### config.mk
export PLATFORM = asap7
export DESIGN_NAME = sb_queue_reset_seq
export DESIGN_NICKNAME = d
export VERILOG_FILES = /design/src/rtl/sb_queue_reset_seq.sv
export SDC_FILE = /design/constraint.sdc
export NUM_CORES = 1
export LEC_CHECK = 0
export ABC_AREA = 1
export BUFFER_PORTS_ARGS = -buffer_cell BUFx2_ASAP7_75t_R
export CORE_MARGIN = 1.2
export CORE_UTILIZATION = 45
export CORNER = BC
export DETAILED_ROUTE_END_ITERATION = 7
export PLACE_DENSITY_LB_ADDON = 0.05
export SETUP_SLACK_MARGIN = 30.0
export SYNTH_ARGS = -nofsm -noshare
export SYNTH_HDL_FRONTEND = slang
export SYNTH_SLANG_ARGS = --single-unit
### constraint.sdc
# times in ps, capacitances in fF
create_clock -name clk -period 170 [get_ports clk]
set_input_delay 17 -clock clk [delete_from_list [all_inputs] [get_ports clk]]
set_output_delay 17 -clock clk [all_outputs]
set_load 10 [all_outputs]
### src/rtl/sb_queue_reset_seq.sv
// sb_queue_reset_seq: drain-and-reset sequencer for one switchboard queue.
// Optional drain timeout is built when SB_RESET_SEQ_TIMEOUT_EN is defined.
module sb_queue_reset_seq #(
  parameter int NUM_QUEUES   = 2,
  parameter int RESET_CYCLES = 4,
  parameter int TIMEOUT_W    = 16,
  localparam int QW  = (NUM_QUEUES > 1) ? $clog2(NUM_QUEUES) : 1,
  localparam int RCW = (RESET_CYCLES > 1) ? $clog2(RESET_CYCLES) : 1
) (
  input  logic                  clk,
  input  logic                  nreset,
  input  logic                  req_valid,
  input  logic [QW-1:0]         req_queue,
  output logic                  req_ready,
  input  logic [NUM_QUEUES-1:0] host_enable,
  input  logic [NUM_QUEUES-1:0] host_reset,
  input  logic [NUM_QUEUES-1:0] status_idle,
  output logic [NUM_QUEUES-1:0] cfg_enable,
  output logic [NUM_QUEUES-1:0] cfg_reset,
  input  logic [TIMEOUT_W-1:0]  timeout_limit,
  output logic                  done_valid,
  input  logic                  done_ready,
  output logic                  done_err,
  output logic                  done_timeout,
  output logic                  busy
);

  typedef enum logic [2:0] {
    S_IDLE  = 3'd0,
    S_DRAIN = 3'd1,
    S_RST   = 3'd2,
    S_REEN  = 3'd3,
    S_DONE  = 3'd4
  } state_t;

  localparam logic [RCW-1:0] RC_LAST = RCW'(RESET_CYCLES - 1);

  state_t                  state;
  state_t                  state_nxt;
  logic [QW-1:0]           q;
  logic [QW-1:0]           q_nxt;
  logic [NUM_QUEUES-1:0]   q_oh;
  logic [NUM_QUEUES-1:0]   nq_oh;
  logic [NUM_QUEUES-1:0]   dis_nxt;
  logic [NUM_QUEUES-1:0]   rst_nxt;
  logic [RCW-1:0]          rcnt;
  logic                    armed;
  logic                    accept;
  logic                    bad;
  logic                    q_idle;
  logic                    tmo_hit;
  logic                    tmo_exit;
  logic                    err_r;

  assign bad    = (int'(req_queue) >= NUM_QUEUES);
  assign q_nxt  = accept ? req_queue : q;
  assign q_oh   = NUM_QUEUES'(1) << q;
  assign nq_oh  = NUM_QUEUES'(1) << q_nxt;
  assign q_idle = |(status_idle & q_oh);

`ifdef SB_RESET_SEQ_TIMEOUT_EN
  logic [TIMEOUT_W-1:0] timer;
  logic [TIMEOUT_W-1:0] timer_inc;
  logic                 tmo_r;

  assign timer_inc = (&timer) ? timer : timer + 1'b1;
  assign tmo_hit   = (timeout_limit != '0) &&
                     (timer_inc == timeout_limit);

  // drain timer: counts completed DRAIN cycles, saturating
  always_ff @(posedge clk or negedge nreset) begin
    if (!nreset) begin
      timer <= '0;
    end else if (accept) begin
      timer <= '0;
    end else if (state == S_DRAIN) begin
      timer <= timer_inc;
    end
  end

  // timeout flag: set on a timed-out drain exit
  always_ff @(posedge clk or negedge nreset) begin
    if (!nreset) begin
      tmo_r <= 1'b0;
    end else if (accept) begin
      tmo_r <= 1'b0;
    end else if (tmo_exit) begin
      tmo_r <= 1'b1;
    end else if (state == S_DONE && done_ready) begin
      tmo_r <= 1'b0;
    end
  end

  assign done_timeout = tmo_r;
`else
  logic unused_limit;

  assign unused_limit = ^timeout_limit;
  assign tmo_hit      = 1'b0;
  assign done_timeout = 1'b0;
`endif

  // state register
  always_ff @(posedge clk or negedge nreset) begin
    if (!nreset) begin
      state <= S_IDLE;
    end else begin
      state <= state_nxt;
    end
  end

  // next-state logic
  always_comb begin
    state_nxt = state;
    accept    = 1'b0;
    tmo_exit  = 1'b0;
    unique case (state)
      S_IDLE: begin
        if (req_valid) begin
          accept    = 1'b1;
          state_nxt = bad ? S_DONE : S_DRAIN;
        end
      end
      S_DRAIN: begin
        if (armed && q_idle) begin
          state_nxt = S_RST;
        end else if (tmo_hit) begin
          state_nxt = S_RST;
          tmo_exit  = 1'b1;
        end
      end
      S_RST: begin
        if (rcnt == RC_LAST) begin
          state_nxt = S_REEN;
        end
      end
      S_REEN: begin
        state_nxt = S_DONE;
      end
      S_DONE: begin
        if (done_ready) begin
          state_nxt = S_IDLE;
        end
      end
      default: begin
        state_nxt = S_IDLE;
      end
    endcase
  end

  // output decode: masks follow the state being entered
  always_comb begin
    dis_nxt    = '0;
    rst_nxt    = '0;
    req_ready  = nreset && (state == S_IDLE);
    done_valid = (state == S_DONE);
    busy       = (state != S_IDLE);
    unique case (1'b1)
      (state_nxt == S_RST): begin
        dis_nxt = nq_oh;
        rst_nxt = nq_oh;
      end
      (state_nxt == S_DRAIN),
      (state_nxt == S_REEN): begin
        dis_nxt = nq_oh;
      end
      default: begin
      end
    endcase
  end

  // sequence context: queue index, drain arm, reset count
  always_ff @(posedge clk or negedge nreset) begin
    if (!nreset) begin
      q     <= '0;
      armed <= 1'b0;
      rcnt  <= '0;
    end else begin
      q     <= q_nxt;
      armed <= (state == S_DRAIN);
      rcnt  <= (state == S_RST) ? rcnt + 1'b1 : '0;
    end
  end

  // error flag for out-of-range requests
  always_ff @(posedge clk or negedge nreset) begin
    if (!nreset) begin
      err_r <= 1'b0;
    end else if (accept) begin
      err_r <= bad;
    end else if (state == S_DONE && done_ready) begin
      err_r <= 1'b0;
    end
  end

  assign done_err = err_r;

  // gated config to the queue engines
  always_ff @(posedge clk or negedge nreset) begin
    if (!nreset) begin
      cfg_enable <= '0;
      cfg_reset  <= '0;
    end else begin
      cfg_enable <= host_enable & ~dis_nxt;
      cfg_reset  <= host_reset | rst_nxt;
    end
  end

endmodule
### asap7_excerpts/config.mk
# Excerpt of asap7/config.mk
# The design's config.mk overrides what is set with ?=.
export DONT_USE_CELLS          = *x1p*_ASAP7* *xp*_ASAP7*
export DONT_USE_CELLS          += SDF* ICG*
export IO_PLACER_H             ?= M4
export IO_PLACER_V             ?= M5
export MIN_ROUTING_LAYER       ?= M2
export MIN_CLK_ROUTING_LAYER   ?= M4
export MAX_ROUTING_LAYER       ?= M7
### asap7_excerpts/tech.lef
# Excerpt of asap7/lef/asap7_tech_1x_201209.lef
LAYER M2
  TYPE ROUTING ;
  DIRECTION HORIZONTAL ;
  WIDTH 0.018 ;
  PITCH 0.045 0.036 ;
END M2
LAYER M3
  TYPE ROUTING ;
  DIRECTION VERTICAL ;
  PITCH 0.036 ;
  WIDTH 0.018 ;
END M3
LAYER M4
  TYPE ROUTING ;
  DIRECTION HORIZONTAL ;
  PITCH 0.048 ;
  WIDTH 0.024 ;
END M4
LAYER M5
  TYPE ROUTING ;
  DIRECTION VERTICAL ;
  PITCH 0.048 ;
  WIDTH 0.024 ;
END M5
LAYER M6
  TYPE ROUTING ;
  DIRECTION HORIZONTAL ;
  PITCH 0.064 ;
  WIDTH 0.032 ;
END M6
LAYER M7
  TYPE ROUTING ;
  DIRECTION VERTICAL ;
  PITCH 0.064 ;
  WIDTH 0.032 ;
  TYPE ROUTING ;
  DIRECTION VERTICAL ;
END M7
# Excerpt of asap7/lef/asap7sc7p5t_28_R_1x_220121a.lef
SITE asap7sc7p5t
  CLASS CORE ;
  SIZE 0.054 BY 0.270 ;
END asap7sc7p5t
### asap7_excerpts/setRC.tcl
# Excerpt of asap7/setRC.tcl
# Resistance in kohm and capacitance in fF, per um of wire. Final timing uses extracted values instead.
set_layer_rc -layer M2 -resistance 4.62311E-02 -capacitance 1.84542E-01
set_layer_rc -layer M3 -resistance 3.63251E-02 -capacitance 1.53955E-01
set_layer_rc -layer M4 -resistance 2.03083E-02 -capacitance 1.89434E-01
set_layer_rc -layer M5 -resistance 1.93005E-02 -capacitance 1.71593E-01
set_layer_rc -layer M6 -resistance 1.18619E-02 -capacitance 1.76146E-01
set_layer_rc -layer M7 -resistance 1.25311E-02 -capacitance 1.47030E-01
set_wire_rc -signal -resistance 3.23151E-02 -capacitance 1.73323E-01
set_wire_rc -clock -resistance 5.13971E-02 -capacitance 1.44549E-01
### asap7_excerpts/cells.lib
/* An excerpt, not the whole library; the values are those that the flow read. Cells: for some kinds
   of gate, the type with the most total area after synthesis (run 1). It also covers part of the
   worst setup path after synthesis (run 1). Some of that path's arcs have their delay table, with
   only the index points near the path's slews and loads. All files have the units and conditions of
   the first. Other cells, attributes and tables are omitted. */
/* asap7/lib/NLDM/asap7sc7p5t_AO_RVT_FF_nldm_211120.lib.gz */
library (asap7sc7p5t_AO_RVT_FF_nldm_211120) {
  delay_model : table_lookup;
  capacitive_load_unit (1,ff);
  leakage_power_unit : "1pW";
  time_unit : "1ps";
  voltage_unit : "1V";
  nom_temperature : 0;
  nom_voltage : 0.77;
  operating_conditions (PVT_0P77V_0C) {
    process : 1;
    temperature : 0;
    voltage : 0.77;
  }
  cell (AOI21x1_ASAP7_75t_R) {
    area : 0.11664;
    leakage_power () {
      value : 80.7926;
    }
    pin (Y) {
      direction : output;
      function : "(!A1 * !B) + (!A2 * !B)";
    }
    pin (A1) {
      direction : input;
      capacitance : 1.23979;
    }
    pin (A2) {
      direction : input;
      capacitance : 1.08977;
    }
    pin (B) {
      direction : input;
      capacitance : 1.24162;
    }
  }
}
/* asap7/lib/NLDM/asap7sc7p5t_INVBUF_RVT_FF_nldm_220122.lib.gz */
library (asap7sc7p5t_INVBUF_RVT_FF_nldm_211120) {
  cell (INVx1_ASAP7_75t_R) {
    area : 0.04374;
    leakage_power () {
      value : 32.6162;
    }
    pin (Y) {
      direction : output;
      function : "!A";
    }
    pin (A) {
      direction : input;
      capacitance : 0.683716;
    }
  }
}
/* asap7/lib/NLDM/asap7sc7p5t_OA_RVT_FF_nldm_211120.lib.gz */
library (asap7sc7p5t_OA_RVT_FF_nldm_211120) {
  lu_table_template (delay_template_7x7_x1) {
    variable_1 : input_net_transition;
    variable_2 : total_output_net_capacitance;
  }
  cell (OAI21x1_ASAP7_75t_R) {
    area : 0.11664;
    pin (Y) {
      direction : output;
      function : "(!A1 * !A2) + (!B)";
      timing () {
        related_pin : "A2";
        timing_sense : negative_unate;
        timing_type : combinational;
        cell_rise (delay_template_7x7_x1) {
          index_1 ("5, 10, 20");
          index_2 ("0.72, 1.44");
          values ( \
            "7.62249, 9.5004", \
            "8.79694, 10.7015", \
            "10.6223, 12.7978" \
          );
        }
      }
    }
    pin (A1) {
      direction : input;
      capacitance : 1.23921;
    }
    pin (A2) {
      direction : input;
      capacitance : 1.07892;
    }
    pin (B) {
      direction : input;
      capacitance : 1.37889;
    }
  }
}
/* asap7/lib/NLDM/asap7sc7p5t_SIMPLE_RVT_FF_nldm_211120.lib.gz */
library (asap7sc7p5t_SIMPLE_RVT_FF_nldm_250407) {
  lu_table_template (delay_template_7x7) {
    variable_1 : input_net_transition;
    variable_2 : total_output_net_capacitance;
  }
  cell (NAND2x1_ASAP7_75t_R) {
    area : 0.08748;
    pin (Y) {
      direction : output;
      function : "(!A) + (!B)";
      timing () {
        related_pin : "B";
        timing_sense : negative_unate;
        timing_type : combinational;
        cell_rise (delay_template_7x7) {
          index_1 ("20, 40, 80");
          index_2 ("0.72, 1.44");
          values ( \
            "10.0462, 12.84", \
            "13.3297, 16.99", \
            "18.2496, 23.0692" \
          );
        }
      }
    }
    pin (A) {
      direction : input;
      capacitance : 1.07898;
    }
    pin (B) {
      direction : input;
      capacitance : 1.08055;
    }
  }
  cell (NAND2x2_ASAP7_75t_R) {
    area : 0.1458;
    cell_leakage_power : 146.047;
    leakage_power () {
      value : 146.047;
    }
    pin (Y) {
      direction : output;
      function : "(!A) + (!B)";
      timing () {
        related_pin : "A";
        timing_sense : negative_unate;
        timing_type : combinational;
        cell_rise (delay_template_7x7) {
          index_1 ("20, 40, 80");
          index_2 ("1.44, 2.88, 5.76, 11.52");
          values ( \
            "12.2252, 14.6549, 18.7669, 26.515", \
            "16.3774, 19.5022, 24.8643, 33.517", \
            "22.4811, 26.5498, 33.5988, 44.9362" \
          );
        }
      }
    }
    pin (A) {
      direction : input;
      capacitance : 2.09909;
    }
    pin (B) {
      direction : input;
      capacitance : 2.22176;
    }
  }
  cell (NOR2x1_ASAP7_75t_R) {
    area : 0.08748;
    pin (Y) {
      direction : output;
      function : "(!A * !B)";
      timing () {
        related_pin : "B";
        timing_sense : negative_unate;
        timing_type : combinational;
        cell_fall (delay_template_7x7) {
          index_1 ("20, 40");
          index_2 ("2.88, 5.76");
          values ( \
            "15.6103, 22.5113", \
            "20.0074, 28.5541" \
          );
        }
      }
    }
    pin (A) {
      direction : input;
      capacitance : 1.08944;
    }
    pin (B) {
      direction : input;
      capacitance : 1.10419;
    }
  }
  cell (NOR2x2_ASAP7_75t_R) {
    area : 0.1458;
    cell_leakage_power : 91.7483;
    leakage_power () {
      value : 91.7483;
    }
    pin (Y) {
      direction : output;
      function : "(!A * !B)";
    }
    pin (A) {
      direction : input;
      capacitance : 2.10831;
    }
    pin (B) {
      direction : input;
      capacitance : 2.22658;
    }
  }
}
/* asap7/lib/NLDM/asap7sc7p5t_SEQ_RVT_FF_nldm_220123.lib */
library (asap7sc7p5t_SEQ_RVT_FF_nldm_220123) {
  lu_table_template (delay_template_7x7) {
    variable_1 : input_net_transition;
    variable_2 : total_output_net_capacitance;
  }
  cell (DFFASRHQNx1_ASAP7_75t_R) {
    area : 0.37908;
    leakage_power () {
      value : 190.671;
    }
    pin (QN) {
      direction : output;
      function : "IQN";
      timing () {
        related_pin : "CLK";
        timing_sense : non_unate;
        timing_type : rising_edge;
        cell_fall (delay_template_7x7) {
          index_1 ("5, 10");
          index_2 ("2.88, 5.76");
          values ( \
            "46.7566, 56.3899", \
            "48.2945, 57.9249" \
          );
        }
      }
    }
    pin (CLK) {
      direction : input;
      capacitance : 0.503152;
    }
    pin (D) {
      direction : input;
      capacitance : 0.623429;
    }
    pin (RESETN) {
      direction : input;
      capacitance : 0.802909;
    }
    pin (SETN) {
      direction : input;
      capacitance : 1.16446;
    }
    ff (IQN,IQNN) {
      clear : "!SETN";
      clocked_on : "CLK";
      next_state : "!D";
      preset : "!RESETN";
    }
  }
}
Use of the excerpt's cells after synthesis (run 1) --
Instances and area:
- DFFASRHQNx1 | count 11, total area 4.170 um2
- NAND2x2 | count 6, total area 0.875 um2
- INVx1 | count 14, total area 0.612 um2
- AOI21x1 | count 4, total area 0.467 um2
- NAND2x1 | count 5, total area 0.437 um2
- NOR2x2 | count 3, total area 0.437 um2
- OAI21x1 | count 3, total area 0.350 um2
- NOR2x1 | count 3, total area 0.262 um2
- types not in the excerpt (8) | count 14, total area 1.094 um2
- all cells | count 63, total area 8.704 um2

Cell delays on the worst setup path before layout (run 1) --
No wires, ideal clock.
Launch: kind reg2reg, launch clock arrival 0.0 ps
Arcs:
- DFFASRHQNx1 | pins CLK -> QN, edge in and out rise -> fall, input slew 0.0 ps, fanout 3, load capacitance 4.78 fF, arc delay 51.6 ps, arrival at the output 51.6 ps
- NAND2x2 | pins A -> Y, edge in and out fall -> rise, input slew 35.8 ps, fanout 2, load capacitance 3.33 fF, arc delay 19.3 ps, arrival at the output 70.9 ps
- NOR2x1 | pins B -> Y, edge in and out rise -> fall, input slew 21.6 ps, fanout 4, load capacitance 3.53 fF, arc delay 17.5 ps, arrival at the output 88.4 ps
- NAND2x1 | pins B -> Y, edge in and out fall -> rise, input slew 28.2 ps, fanout 1, load capacitance 1.08 fF, arc delay 13.0 ps, arrival at the output 101.4 ps
- NAND2x1 | pins B -> Y, edge in and out rise -> fall, input slew 14.5 ps, fanout 1, load capacitance 2.22 fF, arc delay 10.8 ps, arrival at the output 112.1 ps
- NOR2x2 | pins B -> Y, edge in and out fall -> rise, input slew 14.5 ps, fanout 3, load capacitance 5.12 fF, arc delay 13.9 ps, arrival at the output 126.0 ps
- NAND2x2 | pins B -> Y, edge in and out rise -> fall, input slew 19.8 ps, fanout 2, load capacitance 2.16 fF, arc delay 8.9 ps, arrival at the output 134.9 ps
- OAI21x1 | pins A2 -> Y, edge in and out fall -> rise, input slew 11.3 ps, fanout 1, load capacitance 0.62 fF, arc delay 8.8 ps, arrival at the output 143.7 ps
End of the path: data arrival time 143.7 ps, required time 154.7 ps, slack 11.0 ps

==> results.sh, run 1 <==
export IMPL_place_ws_ps=4.92
export IMPL_placed_cell_area_um2=11.3
export IMPL_slowest_stage="DFFASRHQNx1"
export IMPL_final_hold_violation_count=0
export IMPL_finalNetCount=135
export IMPL_p_clk_share_pct=9.2
export IMPL_die_area_um2=46.2
export IMPL_yosysTopAreaCell="DFFASRHQNx1"
export IMPL_firstDrtPassIters=2
export IMPL_tightest_slew_ps=36.5
export IMPL_area_delta_synth_final_pct=51.3
export IMPL_postRouteWirelength_um=153
export IMPL_yosysSeqAreaShare_pct=47.9
export IMPL_cellLeakagePower_nw=6.71
export IMPL_grt_max_degree=12
export IMPL_fin_area_um2=13.2
export IMPL_place_hpwl_um=111
export IMPL_finalCritPeriodShare_pct=95.3
export IMPL_cp_top_family="flip-flops"
export IMPL_internal_power_uw=347
export IMPL_ys_warnings_count=1
export IMPL_synth_cell_type_count=16
export IMPL_critPathKind="flop to output port"
export IMPL_holdCritStartpoint="done_ready"
export IMPL_rsz0062_at_grt="true"
export IMPL_max_stage_delay_ps=53
export IMPL_num_antenna_cells=0
export IMPL_syn_cell_area_um2=8.70
export IMPL_cts_buffers=3
export IMPL_htreeDepth=1
export IMPL_globalRouteOverflowTotal=0
export IMPL_grt_first_pass_wirelength_um=258
export IMPL_cts_sinks=11
export IMPL_fin_skew_ps=1.57
export IMPL_fin_setup_tns_ps=0
export IMPL_setup_viol=0
export IMPL_die_x_um=6.80
export IMPL_avgSynthCellArea_um2=0.138
export IMPL_relSlewSlack_pct=88.6
export IMPL_netlist_instances=63
export IMPL_gp_congestion=0.470
export IMPL_critPathArrivalTime_ps=145
export IMPL_coreArea_um2=17.5
export IMPL_combPwrFrac_pct=67.7
export IMPL_power_density_nw_per_um2=53400
export IMPL_slew_violations=0
export IMPL_crit_buf_inv=1
export IMPL_maxCapViolations=0
export IMPL_status="finished, final reports clean"
export IMPL_hold_path_class="input pin to flop"
export IMPL_n_fill_cell=96
export IMPL_crit_required_ps=153
export IMPL_via_count=602
export IMPL_synth_seq_cells=11
export IMPL_clock_path_buffers=2
export IMPL_vias_per_cell=4.39
export IMPL_fin_total_pwr_uw=704
export IMPL_dr_first_iter_drc_count=7
export IMPL_crit_chain="NAND2x2, NOR2x2, AND2x2, BUFx6f"
export IMPL_cts_root_buf="BUFx2"
export IMPL_end_kind="output port"
export IMPL_grt_util_all_layers_pct=4.71
export IMPL_fin_ws_ps=7.91
export IMPL_ir_worst_vdd_uv=17600
export IMPL_rows=15
export IMPL_cts_tree="built"
export IMPL_first_global_vias=632
export IMPL_fp_dieH_um=6.80
export IMPL_numPortBuffers=17
export IMPL_hold_slack_ps=1.44
export IMPL_fin_crit_ps=162
export IMPL_wire_per_inst_um=1.12
export IMPL_seqPwrFrac_pct=23.1
export IMPL_netlist_top_cells_area="DFFASRHQNx1 48%, NAND2x2 10%, INVx1 7.0%"
export IMPL_drive_gt1_share_pct=52.3
export IMPL_clkLatencyLatePin_ps=29
export IMPL_swShare_pct=50.6
export IMPL_clk_pin_slew_worst_paths_ps=16
export IMPL_dp_cells=119
export IMPL_r2r_start="state[0]"
export IMPL_startpoint="state[0]"
export IMPL_max_freq_mhz=6170
export IMPL_final_core_util_pct=75.3
export IMPL_start_util_pct=49.7
export IMPL_ios=36
export IMPL_cp_start_kind="flop"
export IMPL_power_switching_uw=356
export IMPL_cp_max_fo=3
export IMPL_ant_nets=0
export IMPL_fin_cells=137
export IMPL_drc_errors=0
export IMPL_synth_top_cell_area_share_pct=47.9
[cell type report]
| type | count | area (µm²) | share of cell area [%] |
|---|---|---|---|
| sequential | 11 | 4.17 | 31.7 |
| multi-input combinational | 29 | 3.60 | 27.4 |
| timing repair buffer | 31 | 2.65 | 20.2 |
| inverter | 19 | 1.01 | 7.64 |
| tap | 30 | 0.875 | 6.64 |
| tie | 13 | 0.569 | 4.32 |
| clock buffer | 4 | 0.292 | 2.21 |
[placed cells by master (no fill, tap or decap), types with 2 or more instances in the layout]
master | synthesis | layout
INVx1 | 14 | 13
AND2x2 | 2 | 2
DFFASRHQNx1 | 11 | 11
TIEHIx1 | 1 | 11
NAND2x1 | 5 | 3
BUFx6f | 0 | 4
OAI21x1 | 3 | 3
NOR2x2 | 3 | 4
NOR2x1 | 3 | 2
INVx2 | 2 | 3
NAND2x2 | 6 | 8
BUFx3 | 0 | 7
TIELOx1 | 1 | 2
BUFx2 | 2 | 24
INVx4 | 3 | 3
AOI21x1 | 4 | 4
[logic make-up (layout without fill, tap and decap cells)]
logic type | count (synthesis) | count (layout) | synth area share (%)
AND/OR/NAND/NOR | 21 | 21 | 27.1
buffers and inverters | 21 | 54 | 13.1
flip-flops | 11 | 11 | 47.9
AO/OA/AOI/OAI | 8 | 8 | 10.9
other | 2 | 13 | 1.01
[flip-flops by register name (all words and copies together) (netlist names)]
register / flops
rcnt: 2
state: 3
q: 1
cfg_reset: 2
cfg_enable: 2
armed: 1
[routing by layer]
layer / track usage, % / wire length [µm]
M7: 0 / 0
M6: 0 / 0
M5: 2.94 / 11
M4: 2.09 / 14
M3: 9.40 / 74
M2: 8.73 / 52
[Yosys cell counts]
cell / n
AND2x2: 2
AND3x1: 2
AO22x1: 1
AOI21x1: 4
BUFx2: 2
DFFASRHQNx1: 11
INVx1: 14
INVx2: 2
INVx4: 3
NAND2x1: 5
NAND2x2: 6
NOR2x1: 3
NOR2x2: 3
OAI21x1: 3
TIEHIx1: 1
TIELOx1: 1
[power groups by stage]
stage / sequential, mW / combinational (mW) / clock [mW]
after floorplan: 0.173 / 0.325 / 0
after global placement: 0.175 / 0.372 / 0
after detailed placement: 0.175 / 0.375 / 0
after CTS: 0.173 / 0.431 / 0.0655
after global routing: 0.165 / 0.494 / 0.0690
final: 0.163 / 0.476 / 0.0646
[path summary, 6_finish.rpt]
path / endpoint / slack (ps) / cells past startpoint
setup reg to reg: cfg_enable[1] / 8 / 8
setup / recovery: req_ready / 8 / 4
max in group asynchronous: cfg_enable[0] / 147 / 3
hold reg to reg: rcnt[0] / 49 / 1
hold / removal: state[2] / 1 / 3
min in group asynchronous: rcnt[1] / 12 / 3
[tightest hold or removal path, stage by stage]
cell,delay [ps]
BUFx2,10
INVx1,4
AO22x1,13
[what timing repair did]
action                                  CTS  global route
gates resized for setup                  10             2
cloned                                    0             0
pin swaps                                 7             3
hold buffers                              6             0
setup buffers                             3             5
endpoints found under the hold margin    15             0
endpoints found under the setup margin    9            12
Note: power is estimated with default switching activity, not from simulation.
==> run 2: changes to the inputs <==
--- a/config.mk
+++ b/config.mk
@@ -7,9 +7,9 @@
 export LEC_CHECK = 0
 export ABC_AREA = 1
-export BUFFER_PORTS_ARGS = -buffer_cell BUFx2_ASAP7_75t_R
 export CORE_MARGIN = 1.2
 export CORE_UTILIZATION = 45
 export CORNER = BC
 export DETAILED_ROUTE_END_ITERATION = 7
+export DONT_BUFFER_PORTS = 1
 export PLACE_DENSITY_LB_ADDON = 0.05
 export SETUP_SLACK_MARGIN = 30.0
==> constraint.sdc (replaced) <==
# times in ps, capacitances in fF
create_clock -name clk -period 170 [get_ports clk]
set_input_delay 25.5 -clock clk [delete_from_list [all_inputs] [get_ports clk]]
set_output_delay 25.5 -clock clk [all_outputs]
set_load 10 [all_outputs]
==> results.sh, run 2 (synthesis gave the netlist of run 1 again) <==
export IMPL_status="finished, final reports clean"
export IMPL_numPortBuffers=0
export IMPL_crit_chain="NAND2x2, NOR2x2, AND2x4"
export IMPL_rows=15
export IMPL_cts_tree="built"
export IMPL_final_hold_violation_count=0
export IMPL_wire_per_inst_um=1.25
export IMPL_tightest_slew_ps=65.5
export IMPL_critPathArrivalTime_ps=138
export IMPL_slew_violations=0
export IMPL_start_util_pct=49.7
export IMPL_place_hpwl_um=104
export IMPL_htreeDepth=1
export IMPL_grt_first_pass_wirelength_um=232
export IMPL_layout_common_cells="12 x INVx1, 11 x DFFASRHQNx1, 11 x TIEHIx1, 11 x BUFx2, 8 x NAND2x2"
export IMPL_critPathKind="flop to output port"
export IMPL_area_delta_synth_final_pct=38.2
export IMPL_end_kind="output port"
export IMPL_cts_sinks=11
export IMPL_rsz0062_at_grt="true"
export IMPL_maxCapViolations=0
export IMPL_clkLatencyLatePin_ps=30
export IMPL_via_count=575
export IMPL_max_stage_delay_ps=52
export IMPL_fin_skew_ps=2.17
export IMPL_coreArea_um2=17.5
export IMPL_relSlewSlack_pct=79.5
export IMPL_firstDrtPassIters=2
export IMPL_largest_reg_flops=3
export IMPL_setup_viol=0
export IMPL_cts_root_buf="BUFx2"
export IMPL_hold_path_class="input pin to flop"
export IMPL_cp_start_kind="flop"
export IMPL_ir_worst_vdd_uv=14100
export IMPL_max_freq_mhz=6100
export IMPL_globalRouteOverflowTotal=0
export IMPL_grt_max_degree=12
export IMPL_clk_pin_slew_worst_paths_ps=16
export IMPL_multi_input_area_um2=3.78
export IMPL_ant_nets=0
export IMPL_dr_first_iter_drc_count=9
export IMPL_first_global_vias=584
export IMPL_drive_gt1_share_pct=46.2
export IMPL_die_x_um=6.80
export IMPL_fin_crit_ps=164
export IMPL_finalNetCount=119
export IMPL_slowest_stage="DFFASRHQNx1"
export IMPL_largest_register="state"
export IMPL_layout_commonest_cell="INVx1"
export IMPL_cellLeakagePower_nw=5.96
export IMPL_vias_per_cell=4.75
export IMPL_fin_total_pwr_uw=674
export IMPL_final_core_util_pct=68.8
export IMPL_gp_congestion=0.458
export IMPL_postRouteWirelength_um=151
export IMPL_cp_max_fo=3
export IMPL_final_seq_area_um2=4.17
export IMPL_num_antenna_cells=0
export IMPL_fp_dieH_um=6.80
export IMPL_n_fill_cell=109
export IMPL_clock_path_buffers=2
export IMPL_drc_errors=0
export IMPL_ios=36
export IMPL_crit_required_ps=145
export IMPL_grt_util_all_layers_pct=4.31
export IMPL_die_area_um2=46.2
export IMPL_power_density_nw_per_um2=56100
export IMPL_cts_buffers=3
export IMPL_finalCritPeriodShare_pct=96.5
[run 2: worst max-delay path, delay by kind of cell (launching register included)]
family           cells  cell delay, ps
DFF                  1              52
and+or+nand+nor      3              55
[run 2: worst paths after layout]
check	start	to	slack [ps]	depth (start not counted)
max in group asynchronous	nreset	cfg_enable[0]	152	2
min	req_queue	q	3	2
min in group asynchronous	nreset	state[0]	6	2
max reg2reg	state[2]	cfg_enable[1]	7	8
min reg2reg	rcnt[0]	rcnt[0]	50	1
max	state[0]	req_ready	6	3
[run 2: stage by stage]
| stage | std cells | hold slack (ps) | area (µm²) | setup TNS [ps] | setup WS, ps |
|---|---|---|---|---|---|
| floorplan | 74 | 8.60 | 9.37 | 0 | 15.0 |
| global placement | 102 | 8.85 | 10.1 | 0 | 7.00 |
| detailed placement | 102 | 8.85 | 10.1 | 0 | 6.10 |
| CTS | 118 | 2.19 | 11.5 | -0.302 | -0.302 |
| global route | 121 | 1.93 | 12.0 | 0 | 1.20 |
| finish | 121 | 2.60 | 12.0 | 0 | 6.02 |
[run 2: area by class of cell]
| cell class | count | share of cell area, % |
|---|---|---|
| tap | 30 | 7.27 |
| timing repair buffer | 15 | 11.0 |
| inverter | 19 | 8.48 |
| multi-input combinational | 29 | 31.4 |
| tie | 13 | 4.73 |
| sequential | 11 | 34.7 |
| clock buffer | 4 | 2.42 |
[run 2: power breakdown]
group	internal [mW]	switching, mW
combinational	0.154	0.293
sequential	0.136	0.0278
clock	0.0312	0.0327
[run 2: timing repair]
action | CTS | global route
hold buffers | 7 | 0
setup endpoints to repair | 9 | 13
gates resized for setup | 3 | 4
setup buffers | 5 | 3
pin swaps | 6 | 3
endpoints found under the hold margin | 16 | 0
[run 2: per-layer routing]
layer  wire length (µm)  track usage, %  vias to the layer above
M4                   16            2.09                       15
M1                    -               -                      219
M2                   48            8.03                      310
M7                    0               0                        -
M5                   12            3.03                        0
M6                    0               0                        0
M3                   74            8.16                       31
